## src/rtl/period_meter.sv

```systemverilog
// period_meter: measures the period and high time of an asynchronous input
// in clk cycles. The result is held in a valid/ack register that reports
// dropped results (overrun) and a saturated period counter (ovf).
module period_meter #(
    parameter int BITS        = 16,
    parameter int SYNC_STAGES = 2
) (
    input  logic            clk,
    input  logic            reset,
    input  logic            en,
    input  logic            sig_in,
    input  logic            ack,
    output logic            valid,
    output logic [BITS-1:0] period,
    output logic [BITS-1:0] high_time,
    output logic            ovf,
    output logic            overrun,
    output logic            no_signal
);

    localparam logic [0:0] ST_IDLE    = 1'b0;
    localparam logic [0:0] ST_MEASURE = 1'b1;

    localparam logic [BITS-1:0] CNT_MAX = {BITS{1'b1}};
    localparam logic [BITS-1:0] CNT_ONE = {{(BITS-1){1'b0}}, 1'b1};

    logic [SYNC_STAGES-1:0] sync;
    logic                   s;
    logic                   prev;
    logic                   rise;
    logic                   fall;
    logic [0:0]             state;
    logic [BITS-1:0]        cnt;
    logic [BITS-1:0]        cnt_inc;
    logic [BITS-1:0]        hi_hold;
    logic                   capture;

    assign s       = sync[SYNC_STAGES-1];
    assign rise    = s & ~prev;
    assign fall    = ~s & prev;
    // The counter sticks at its maximum instead of wrapping, so a missing
    // edge reads as "at least this long" rather than a short bogus period.
    assign cnt_inc = (cnt == CNT_MAX) ? cnt : cnt + CNT_ONE;
    assign capture = (state == ST_MEASURE) && en && rise;

    // Synchronizer chain and edge-detect delay flop for sig_in.
    // NOTE: sequential state uses non-blocking (<=) so every flop samples
    // the pre-edge value of its neighbours, exactly like real hardware.
    always_ff @(posedge clk or posedge reset) begin
        if (reset) begin
            sync <= '0;
            prev <= 1'b0;
        end else begin
            sync <= {sync[SYNC_STAGES-2:0], sig_in};
            prev <= s;
        end
    end

    // Measurement FSM: cycle counter, high-time hold and no_signal flag.
    always_ff @(posedge clk or posedge reset) begin
        if (reset) begin
            state     <= ST_IDLE;
            cnt       <= '0;
            hi_hold   <= '0;
            no_signal <= 1'b0;
        end else if (!en) begin
            // Disabling throws away any partial measurement.
            state     <= ST_IDLE;
            cnt       <= '0;
            no_signal <= 1'b0;
        end else begin
            case (state)
                ST_IDLE: begin
                    if (rise) begin
                        state <= ST_MEASURE;
                        cnt   <= CNT_ONE;
                    end
                end
                default: begin
                    if (rise) begin
                        cnt       <= CNT_ONE;
                        no_signal <= 1'b0;
                    end else begin
                        cnt <= cnt_inc;
                        if (cnt_inc == CNT_MAX) begin
                            no_signal <= 1'b1;
                        end
                    end
                    // cnt already equals the cycles elapsed since the rise.
                    if (fall) begin
                        hi_hold <= cnt;
                    end
                end
            endcase
        end
    end

    // Result register with valid/ack handshake and sticky overrun.
    always_ff @(posedge clk or posedge reset) begin
        if (reset) begin
            valid     <= 1'b0;
            period    <= '0;
            high_time <= '0;
            ovf       <= 1'b0;
            overrun   <= 1'b0;
        end else if (capture) begin
            if (!valid || ack) begin
                valid     <= 1'b1;
                period    <= cnt;
                high_time <= hi_hold;
                ovf       <= (cnt == CNT_MAX);
                if (valid) begin
                    overrun <= 1'b0;
                end
            end else begin
                // Consumer still holds the old result: keep it, flag the loss.
                overrun <= 1'b1;
            end
        end else if (valid && ack) begin
            valid   <= 1'b0;
            overrun <= 1'b0;
        end
    end

endmodule

```

## config.mk

```make
export PLATFORM = ihp-sg13g2
export DESIGN_NAME = period_meter
export DESIGN_NICKNAME = d
export VERILOG_FILES = /design/src/rtl/period_meter.sv
export SDC_FILE = /design/constraint.sdc
export NUM_CORES = 1
export LEC_CHECK = 0
export BUFFER_PORTS_ARGS = -buffer_cell sg13g2_buf_2
export CAP_MARGIN = 20
export CORE_ASPECT_RATIO = 0.75
export CORE_MARGIN = 20
export CORE_UTILIZATION = 56
export CTS_BUF_LIST = sg13g2_buf_16
export CTS_CLUSTER_DIAMETER = 100
export DETAILED_ROUTE_END_ITERATION = 12
export HOLD_SLACK_MARGIN = 0.05
export PLACE_DENSITY = 0.8
export SLEW_MARGIN = 5
export SYNTH_ARGS = -nofsm -noshare
export SYNTH_HDL_FRONTEND = slang
export SYNTH_SLANG_ARGS = --single-unit
```

## constraint.sdc

```tcl
create_clock -name clk -period 4.43 [get_ports clk]
set_clock_uncertainty 0.05 [all_clocks]
set_input_delay 0.886 -clock clk [delete_from_list [all_inputs] [get_ports clk]]
set_output_delay 0.886 -clock clk [all_outputs]
set_load 0.005 [all_outputs]
```

# --- Word-level counts from Yosys, hierarchy flattened ---
# Cells that the tools add are included.
classes:
  add_sub_neg: 1
  eq_ne: 7
  n_mux: 18
  bitwise_logic: 4
  reduce_logical: 11
op_table:
  columns: ["op", "n"]
  rows:
  - ["$mux 16", 5]
  - ["$eq 16x16->1 const B", 2]
  - ["$add 16x1->16 const B", 1]
  - ["$mux 1", 13]
  - ["$reduce_and 2->1", 4]
  - ["$ne 3x1->1 const B", 2]
  - ["$ne 2x1->1 const B", 2]
  - ["$logic_and 1x1->1", 3]
  - ["$ne 3x3->1 const B", 1]
  - ["$reduce_and 3->1", 1]
  - ["$and 1x1->1", 2]
  - ["$not 1->1", 2]
  - ["$reduce_bool 2->1", 1]
  - ["$logic_not 1->1", 1]
  - ["$logic_or 1x1->1", 1]
totals:
  ff_bits: 72
  output_inout_bits: 36
  elab_cells: 52

# --- Depth between registers and ports, before layout ---
# Gate-level depths: netlist (run 1).
logic_depth:
  word_depth: 7
  depth_mapped: 7
  mapped_depth_nobuf: 4

# --- Worst setup path after synthesis (run 1) ---
# OpenSTA, ideal clock, no wires.
synth_path:
  path_type: "input port to flip-flop"
  startpoint: "input en"
  endpoint: "register hi_hold[0]"
  arrival_time_ps: 1559
  required_time_ps: 4258
  path_slack_ps: 2699
  path_stages: 4
  n_path_buf: 1
  cell_sequence: "nand2_2 -> nor3_2 -> buf_2 -> mux2_1"
synth_between:
  elab_chain_len: 1
synth_rtl:
  columns: ["item", "line_no", "source"]
  rows:
  - ["start, declared", "10", "input logic en,"]
  - ["$reduce_and 3->1 (no source line)", null, null]
  - ["end signal, assigned", "91", "hi_hold <= cnt;"]
  - ["end, declared", "35", "logic [BITS-1:0] hi_hold;"]
# Every way passes these cells.
# A chain may end at the register's enable or synchronous reset.

# --- Worst setup path in the final report (run 1) ---
layout_path:
  startpoint: "input en"
  endpoint: "register cnt[4]"
layout_between:
  elab_chain_len: 1
layout_rtl:
  columns: ["item", "line_no", "source"]
  rows:
  - ["$ne 3x1->1 (no source line) or $mux 16 (tied branches)", null, null]
  - ["end signal, assigned", "84", "cnt <= cnt_inc;"]
  - ["end, declared", "33", "logic [BITS-1:0] cnt;"]
# Parallel ways exist; a longest one is shown, timed or not.

==> results of run 1 <==
## routing by layer
| metal | vias up | part of all wire [%] | track usage (%) |
|---|---|---|---|
| Metal1 | 1157 | - | - |
| Metal2 | 1010 | 47 | 15.0 |
| Metal3 | 39 | 51 | 12.3 |
| Metal4 | 0 | 2.1 | 0 |
| Metal5 | - | 0 | 0 |
## logic make-up (layout without fill, tap and decap cells)
kind of cell / Yosys count / count (layout)
AOI/OAI and AO/OA: 44 / 44
xor gates and xnor gates: 1 / 1
buffers and inverters: 33 / 110
DFF: 72 / 72
muxes: 50 / 50
and+or+nand+nor: 68 / 68
## cell usage in the layout (no fill, tap or decap), types with 2 or more instances in the layout
master and instances:
a21oi_1 13, and2_1 2, and3_1 2, buf_1 30, buf_16 17, buf_2 40
dfrbpq_1 72, inv_1 23, mux2_1 50, nand2_1 12, nand2b_1 3, nand3_1 7
nand4_1 10, nor2_1 6, nor2b_1 2, nor3_1 6, nor4_1 7, nor4_2 2
o21ai_1 28, or2_1 2, or4_1 2
## worst min-delay path by stage
stage / start / end / cells past startpoint / slack, ns
after global placement: sync[0] / sync[1] / 0 / 0.13
final: sync[0] / sync[1] / 0 / 0.14
after detailed placement: sync[0] / sync[1] / 0 / 0.14
after global routing: sync[0] / sync[1] / 0 / 0.15
after floorplan: sync[0] / sync[1] / 0 / 0.13
after CTS: sync[0] / sync[1] / 0 / 0.14
## power groups by stage
stage	registers (mW)	logic [mW]	clock network, mW
3_3_place_gp	0.905	0.0368	0
5_1_grt	0.899	0.0421	0.813
2_1_floorplan	0.905	0.0261	0
3_5_place_dp	0.905	0.0378	0
4_1_cts	0.898	0.0380	0.788
6_report	0.898	0.0377	0.777
## sequential cells by signal (all words and copies together), names as in the netlist
signal and cells:
high_time 16, overrun 1, no_signal 1, prev 1
sync 2, ovf 1, period 16, hi_hold 16
cnt 16, state 1, valid 1
## through the flow
step | cell area (µm²) | util [%] | hold WS, ns | power [mW]
global placement | 6200 | 63.2 | 0.135 | 0.941
CTS | 7020 | 71.5 | 0.143 | 1.72
floorplan | 5870 | - | 0.134 | 0.931
global route | 7020 | 71.5 | 0.148 | 1.75
finish | 7020 | 71.5 | 0.141 | 1.71
detailed placement | 6200 | 63.2 | 0.136 | 0.943
## layout make-up
class	count	area [µm²]	share of cell area, %
Inverter	15	81.6	1.16
Clock buffer	17	771	11.0
Timing Repair Buffer	70	581	8.27
Multi-Input combinational cell	163	2010	28.7
Sequential cell	72	3530	50.3
Clock inverter	8	43.5	0.620
==> flow_summary.toml, run 1 <==
[outcome]
status = "complete, but fails checks"
violations = "max-fanout violations"

[power_and_ir_drop]
p_switching_uw = 246
p_leak_nw = 231
powerDensity_mw_per_mm2 = 244
clkPwrFrac_pct = 45.4
combPwrFrac_pct = 2.2
swShare_pct = 14.4
peakVddDrop_mv = 2.20
seqPwrFrac_pct = 52.4
p_int_mw = 1.47

[worst_setup_path]
cp.arrival_ns = 2.03
endpoint = "cnt[4]"
path_depth = 8
critPathCaptureType = "flop"
critPathBufInv = 4
rrSetupSlack_ns = 2.67
path_max_fanout = 7
crit_required_ns = 4.45
r2r_cells = 5
slowest_delay_ns = 0.21
crit_top_cell = "buf_1"
critPathSlowestCell = "nor2_1"
rr_startpoint = "cnt[9]"
path_cells = "buf_2 -> nand2_2 -> nor2_1 -> buf_1 -> buf_1 -> buf_1 -> a21oi_1 -> o21ai_1"
worst_path_dominant_cell_family = "buffers and inverters"
startpoint = "en"
cp-start-kind = "primary input"
path_class = "in -> reg"
timing.rr.end = "cnt[11]"

[yosys]
synthSimpleGateAreaFrac_pct = 11.6
syn_avg_cell_area_um2 = 21.9
netlist_top_cells_count = "72 x dfrbpq_1, 50 x mux2_1, 28 x o21ai_1"
ys_warn_count = 1
synth_xor_area_share_pct = 0.247
synth.distinct_cells = 31
synth_seq_cells = 72
synth.area.top_cells = "dfrbpq_1 60%, mux2_1 15%, o21ai_1 4.3%"
synth-compound-area-share_pct = 6.98
synth_mux_area_share_pct = 15.4
synthCells = 268
synth_comb_area_leader = "multiplexers"
ys.flop_type = "dfrbpq_1"
synth_fp_nets = 273
netlist_area_mm2 = 0.00587
yosys.area.top_type_share_pct = 60.1
yosysMostFrequentCell = "dfrbpq_1"
yosysTopAreaCell = "dfrbpq_1"
seq_area_frac_synth_pct = 60.1

[clock_network]
cts_hold_buffers = 0
cts_made_buffers = 17
root_buffer = "buf_16"
cts_max_path_buffers = 2
postCtsSetupBuffers = 0
insertion_delay_ns = 0.22
clock-sinks = 72
cts_tree = "built"
path_clk_slew_ns = 0.02
htreeDepth = 4
ctsResizeCount = 0

[drt]
wirelength_mm = 9.45
ant_nets = 0
vias_per_cell = 6.39
detail_route.wl_per_cell_um = 27.4
drc = 0
route.metal3.wl_mm = 4.83
via_count = 2206
metal2Wirelength_mm = 4.43
drt_iter0_drc = 116
dr_wl_metal4_um = 195
drt_pre_antenna_iters = 5

[timing]
setup_viol = 0
slew_headroom_pct = 82.3
slew_violations = 0
timing.final.crit_share_pct = 45.5
finalHoldViolations = 0
fmax_mhz = 496
rsz0062_at_grt = "false"
worst_slew_pin_slew_ns = 0.443
period_needed_ns = 2.01
worst_slack_ns = 2.42
drv_fanout = 1
fin_tns_setup_ns = 0

[grt]
gr-total-overflow = 0
antenna_found_initial = 0
grtUsageTotal_pct = 6.75
grt_max_degree = 17
grt_pass1_wl_mm = 14.9
grt_pass1_vias = 2297

[floorplan]
placementRows = 22
fp.dieW_um = 158
tap_cells = 0
initial_core_util_pct = 59.8
pin_count = 41
die_h_um = 129
die_area_mm2 = 0.0204
coreArea_mm2 = 0.00982

[worst_hold_path]
hp-class = "reg -> reg"

[final_layout]
fin_cells = 345
syn_to_final_growth_pct = 19.5
finalNetCount = 344
drive_gt1_share_pct = 18.6
n_fill_cell = 398
diodes = 0

[place]
portBuffers = 40
hpwl_mm = 6.83
dp_slack_ns = 2.21
gp_congestion = 0.490
place_inst = 320

[flow_run]
max_cap_viol_count = 0
No activity file was read; power rests on OpenSTA's default activity.
==> run 2, diff against run 1 <==
--- a/config.mk
+++ b/config.mk
@@ -9,12 +9,12 @@
 export CAP_MARGIN = 20
 export CORE_ASPECT_RATIO = 0.75
 export CORE_MARGIN = 20
-export CORE_UTILIZATION = 56
+export CORE_UTILIZATION = 52
 export CTS_BUF_LIST = sg13g2_buf_16
 export CTS_CLUSTER_DIAMETER = 100
 export DETAILED_ROUTE_END_ITERATION = 12
 export HOLD_SLACK_MARGIN = 0.05
-export PLACE_DENSITY = 0.8
+export PLACE_DENSITY = 0.78
 export SLEW_MARGIN = 5
 export SYNTH_ARGS = -nofsm -noshare
 export SYNTH_HDL_FRONTEND = slang
==> constraint.sdc (replaced) <==
create_clock -name clk -period 1.7 [get_ports clk]
set_clock_uncertainty 0.05 [all_clocks]
set_input_delay 0.34 -clock clk [delete_from_list [all_inputs] [get_ports clk]]
set_output_delay 0.34 -clock clk [all_outputs]
set_load 0.005 [all_outputs]
==> run 2 against run 1 <==
Sequential power grew to 2.6 times the previous value. Hold slack better by 0.0044 ns. Largest power group unchanged. Core utilization is 4.1 points lower. The run still ends with max-fanout violations unresolved. Routed wire length is 9.8% higher. Register-to-register slack worse by 2.3 ns. Setup slack worse by 2.1 ns. Sequential share of layout area is 1.1 points lower.
==> flow_summary.toml, run 2 (synthesis gave the netlist of run 1 again) <==
[worst_setup_path]
cp-start-kind = "flop"
crit_required_ns = 1.72
cp.arrival_ns = 1.39
r2r_cells = 5
rr_startpoint = "cnt[9]"
critPathCaptureType = "flop"
path_class = "reg -> reg"
timing.rr.end = "cnt[4]"
rrSetupSlack_ns = 0.33
path_max_fanout = 7

[drt]
ant_nets = 0
drt_pre_antenna_iters = 4
detail_route.wl_per_cell_um = 29.2
vias_per_cell = 6.39
metal2Wirelength_mm = 5.22
route.metal3.wl_mm = 4.88
via_count = 2269
wirelength_mm = 10.4
routed.top_layer = "Metal4"
drc = 0
dr_wl_metal4_um = 286
drt_iter0_drc = 164

[grt]
gr-total-overflow = 0
grt_pass1_vias = 2451
grtUsageTotal_pct = 6.84
antenna_found_initial = 0
grt_pass1_wl_mm = 16.5
grt_max_degree = 17

[floorplan]
initial_core_util_pct = 55.2
coreArea_mm2 = 0.0106
fp.dieW_um = 163
die_h_um = 132
pin_count = 41
placementRows = 23
tap_cells = 0
die_area_mm2 = 0.0215

[place]
hpwl_mm = 7.39
gp_congestion = 0.468
portBuffers = 40

[final_layout]
diodes = 0
multiInputGateArea_mm2 = 0.00201
syn_to_final_growth_pct = 22.2
n_fill_cell = 457
regArea_mm2 = 0.00353
final_common_cell = "dfrbpq_1"
drive_gt1_share_pct = 20.3
finalNetCount = 354
final_cell_mix = "72 x dfrbpq_1, 50 x mux2_1, 41 x buf_2"

[power_and_ir_drop]
peakVddDrop_mv = 12.9
power_mw = 4.47
swShare_pct = 14.4
p_leak_nw = 278
p_switching_uw = 642
combPwrFrac_pct = 2.4
powerDensity_mw_per_mm2 = 623
seqPwrFrac_pct = 52.4
p_int_mw = 3.83
clkPwrFrac_pct = 45.2

[clock_network]
cts_made_buffers = 17
clock-sinks = 72
cts_max_path_buffers = 2
ctsResizeCount = 0
path_clk_slew_ns = 0.02
root_buffer = "buf_16"
htreeDepth = 4
cts_tree = "built"
insertion_delay_ns = 0.21
postCtsSetupBuffers = 0
cts_hold_buffers = 0

[timing]
worst_slew_pin_slew_ns = 0.317
setup_viol = 0
slew_headroom_pct = 87.3
fmax_mhz = 729
fin_tns_setup_ns = 0
drv_fanout = 1
timing.final.crit_share_pct = 80.7
rsz0062_at_grt = "false"
holdWs_ns = 0.146
finalHoldViolations = 0
period_needed_ns = 1.37
slew_violations = 0

[worst_hold_path]
min_from = "sync[0]"
hp-class = "reg -> reg"
holdPathEnd = "sync[1]"
min_path_cells = 0

[outcome]
violations = "max-fanout violations"
status = "complete, but fails checks"

[flow_run]
max_cap_viol_count = 0
## run 2: cell types whose count changed in the layout (fill, tap and decap cells not counted), sizes merged
cell,change
buf,+10
## run 2: area by class of cell
cell class / count / share of cell area [%]
Sequential cell: 72 / 49.2
Multi-Input combinational cell: 163 / 28.1
Clock buffer: 17 / 10.7
Timing Repair Buffer: 80 / 10.2
Inverter: 15 / 1.16
Clock inverter: 8 / 0.607
## run 2: worst max path at each step
stage,from,end
6_report,cnt[9],cnt[4]
5_1_grt,cnt[9],cnt[8]
3_5_place_dp,en,high_time[13]
2_1_floorplan,reset,cnt[0]
3_3_place_gp,en,ovf
4_1_cts,cnt[9],cnt[4]
## run 2: metal layers
layer / up-vias / global-route usage [%]
Metal5: - / 0
Metal4: 0 / 0
Metal3: 57 / 11.4
Metal2: 1032 / 16.5
Metal1: 1180 / -
## run 2: critical path: stages, from the launching register on
cell      delay (ns)
dfrbpq_1        0.27
nand4_1         0.31
nor4_2          0.24
buf_1           0.21
o21ai_1         0.11
o21ai_1         0.05
## run 2: metrics by stage
step	utilization, %	cells	setup slack [ns]	area (µm²)
global route	67.4	355	0.211	7170
global placement	59.8	330	0.296	6360
finish	67.4	355	0.328	7170
floorplan	-	268	0.477	5880
CTS	67.4	355	0.356	7170
detailed placement	59.8	330	0.270	6360
## run 2: power by group through the flow
stage                     registers (mW)  logic (mW)  clock network (mW)
after floorplan                     2.35      0.0680                   0
after global placement              2.36       0.103                   0
after detailed placement            2.36       0.106                   0
after CTS                           2.34       0.108                2.04
after global routing                2.34       0.117                2.11
final                               2.34       0.108                2.02
==> run 3, diff against run 2 <==
--- a/config.mk
+++ b/config.mk
@@ -5,16 +5,17 @@
 export SDC_FILE = /design/constraint.sdc
 export NUM_CORES = 1
 export LEC_CHECK = 0
+export ABC_AREA = 1
 export BUFFER_PORTS_ARGS = -buffer_cell sg13g2_buf_2
 export CAP_MARGIN = 20
 export CORE_ASPECT_RATIO = 0.75
 export CORE_MARGIN = 20
-export CORE_UTILIZATION = 52
+export CORE_UTILIZATION = 51
 export CTS_BUF_LIST = sg13g2_buf_16
 export CTS_CLUSTER_DIAMETER = 100
 export DETAILED_ROUTE_END_ITERATION = 12
 export HOLD_SLACK_MARGIN = 0.05
-export PLACE_DENSITY = 0.78
+export PLACE_DENSITY = 0.77
 export SLEW_MARGIN = 5
 export SYNTH_ARGS = -nofsm -noshare
 export SYNTH_HDL_FRONTEND = slang
==> constraint.sdc (replaced) <==
create_clock -name clk -period 1.1 [get_ports clk]
set_clock_uncertainty 0.05 [all_clocks]
set_input_delay 0.22 -clock clk [delete_from_list [all_inputs] [get_ports clk]]
set_output_delay 0.22 -clock clk [all_outputs]
set_load 0.005 [all_outputs]
==> run 3 against run 2 <==
The run ends with max-fanout violations, negative setup slack unresolved. Non-clock buffer count up 60. Maximum frequency decreased by 15%. Critical path depth up 7. Final area rose by 5.7%. Synthesized cell count up 19%. Synthesized area is 4.6% lower. Via count grew 14%. Sequential power is 74% higher. Routed wire length up 3.1%. Register-to-register slack lost 0.85 ns. Sequential cell count unchanged. Critical path type unchanged. Largest cell class unchanged. Highest routed layer unchanged.
==> flow_summary.toml, run 3 <==
[yosys]
synth_comb_area_leader = "compound AO/OA/AOI/OAI gates"
synth.distinct_cells = 20
synthSimpleGateAreaFrac_pct = 13.1
yosys.area.top_type_share_pct = 63.0
synth_mux_area_share_pct = 0.324
synth-compound-area-share_pct = 15.9
synth_fp_nets = 323
ys.flop_type = "dfrbpq_1"
netlist_top_cells_count = "74 x o21ai_1, 72 x dfrbpq_1, 66 x nand2_1"
synthCells = 318
yosysMostFrequentCell = "o21ai_1"
yosysTopAreaCell = "dfrbpq_1"
seq_area_frac_synth_pct = 63.0
syn_avg_cell_area_um2 = 17.6
synth.area.top_cells = "dfrbpq_1 63%, o21ai_1 12%, nand2_1 8.5%"
synth_xor_area_share_pct = 1.81
synth_seq_cells = 72
ys_warn_count = 1
netlist_area_mm2 = 0.00560

[flow_run]
max_cap_viol_count = 0

[timing]
worst_slew_pin_slew_ns = 0.205
timing.final.crit_share_pct = 147
holdWs_ns = 0.0987
fmax_mhz = 616
slew_headroom_pct = 91.8
period_needed_ns = 1.62
finalHoldViolations = 0
worst_slack_ns = -0.522
setup_viol = 18
drv_fanout = 1
slew_violations = 0
fin_tns_setup_ns = -8.49
rsz0062_at_grt = "true"

[worst_setup_path]
critPathBufInv = 3
critPathSlowestCell = "dfrbpq_2"
cp-start-kind = "flop"
critPathCaptureType = "flop"
rr_startpoint = "cnt[1]"
path_cells = "nand2_2 -> nor3_2 -> nand4_1 -> nor3_2 -> nand3_1 -> nor3_2 -> nand3_1 -> buf_2 -> buf_8 -> buf_1 -> a21o_1 -> o21ai_1"
r2r_cells = 12
slowest_delay_ns = 0.18
timing.rr.end = "cnt[2]"
crit_top_cell = "nor3_2"
rrSetupSlack_ns = -0.52
cp.arrival_ns = 1.65
path_max_fanout = 5
path_depth = 12
worst_path_dominant_cell_family = "simple AND/OR/NAND/NOR gates"
crit_required_ns = 1.13
path_class = "reg -> reg"

[final_layout]
drive_gt1_share_pct = 20.6
syn_to_final_growth_pct = 35.4
diodes = 0
utilization_pct = 72.4
final_common_cell = "buf_1"
final_cell_mix = "76 x buf_1, 74 x o21ai_1, 69 x dfrbpq_1"
finalNetCount = 468

[clock_network]
htreeDepth = 4
cts_max_path_buffers = 2
root_buffer = "buf_16"
cts_tree = "built"
path_clk_slew_ns = 0.02
cts_made_buffers = 17
clock-sinks = 72
insertion_delay_ns = 0.22

[drt]
wirelength_mm = 10.7
via_count = 2592
drt_pre_antenna_iters = 4
ant_nets = 0
drc = 0
vias_per_cell = 5.45
drt_iter0_drc = 136
detail_route.wl_per_cell_um = 22.5

[floorplan]
initial_core_util_pct = 53.5
die_h_um = 131
placementRows = 23
pin_count = 41
tap_cells = 0
coreArea_mm2 = 0.0105
fp.dieW_um = 161
die_area_mm2 = 0.0211

[outcome]
status = "complete, but fails checks"
violations = "max-fanout violations, negative setup slack"

[place]
hpwl_mm = 8.00
portBuffers = 40
gp_congestion = 0.489

[grt]
grt_pass1_wl_mm = 17.2
grt_max_degree = 17
grtUsageTotal_pct = 7.17
grt_pass1_vias = 2775
gr-total-overflow = 0
antenna_found_initial = 0

[power_and_ir_drop]
peakVddDrop_mv = 15.8
p_leak_nw = 237
powerDensity_mw_per_mm2 = 1020

[worst_hold_path]
min_from = "ack"
holdPathEnd = "overrun"
min_path_cells = 2
hp-class = "in -> reg"
[run 3: through the flow]
step | cells | setup WS, ns | power (mW) | instance area, µm²
2_1_floorplan | 318 | -0.614 | 4.31 | 5610
3_3_place_gp | 431 | -0.370 | 4.56 | 6570
3_5_place_dp | 431 | -0.471 | 4.58 | 6570
4_1_cts | 476 | -0.480 | 7.79 | 7560
5_1_grt | 476 | -0.655 | 7.98 | 7590
6_report | 476 | -0.522 | 7.72 | 7590
[run 3: kinds of logic (layout without fill, tap and decap cells)]
| logic type | after synthesis | count (layout) |
|---|---|---|
| AO/OA/AOI/OAI | 93 | 93 |
| multiplexers | 1 | 1 |
| buffers and inverters | 53 | 211 |
| AND/OR/NAND/NOR | 92 | 92 |
| flip-flops | 72 | 72 |
| XOR/XNOR | 7 | 7 |
[run 3: area by class of cell]
type                    count  area, µm²
clock inverters            15       81.6
repair buffers            140       1220
flip-flops and latches     72       3530
inverters                  39        220
clock buffers              17        771
multi-input cells         193       1760
fillers                   477       2890
[run 3: what timing repair did]
item	in CTS	in global routing
pin swaps	3	4
gates resized for setup	9	8
setup endpoints to repair	19	29
endpoints found under the hold margin	1	0
hold buffers	1	0
setup buffers	16	2
[run 3: worst max-delay path by stage]
stage / slack (ns) / end / start
4_1_cts: -0.48 / no_signal / cnt[1]
3_5_place_dp: -0.47 / no_signal / cnt[3]
3_3_place_gp: -0.37 / no_signal / cnt[1]
2_1_floorplan: -0.61 / no_signal / cnt[0]
6_report: -0.52 / cnt[2] / cnt[1]
5_1_grt: -0.66 / no_signal / cnt[1]
[run 3: power breakdown]
part | switching, mW | total (mW) | internal [mW]
sequential | 0.0822 | 4.07 | 3.99
combinational | 0.260 | 0.483 | 0.223
clock | 0.904 | 3.17 | 2.27
[run 3: metal layers]
metal | GRT usage (%) | routed length, µm | vias to the layer above
Metal5 | 0 | 0 | -
Metal3 | 11.9 | 4850 | 40
Metal1 | - | - | 1398
Metal2 | 17.4 | 5650 | 1154
Metal4 | 0 | 198 | 0
[run 3: worst reg2reg max path, delay by kind of cell (launching register included)]
kind | cells | stage delay (ns)
AND/OR/NAND/NOR | 7 | 0.81
buffers and inverters | 3 | 0.29
flip-flops | 1 | 0.18
AO/OA/AOI/OAI | 2 | 0.15
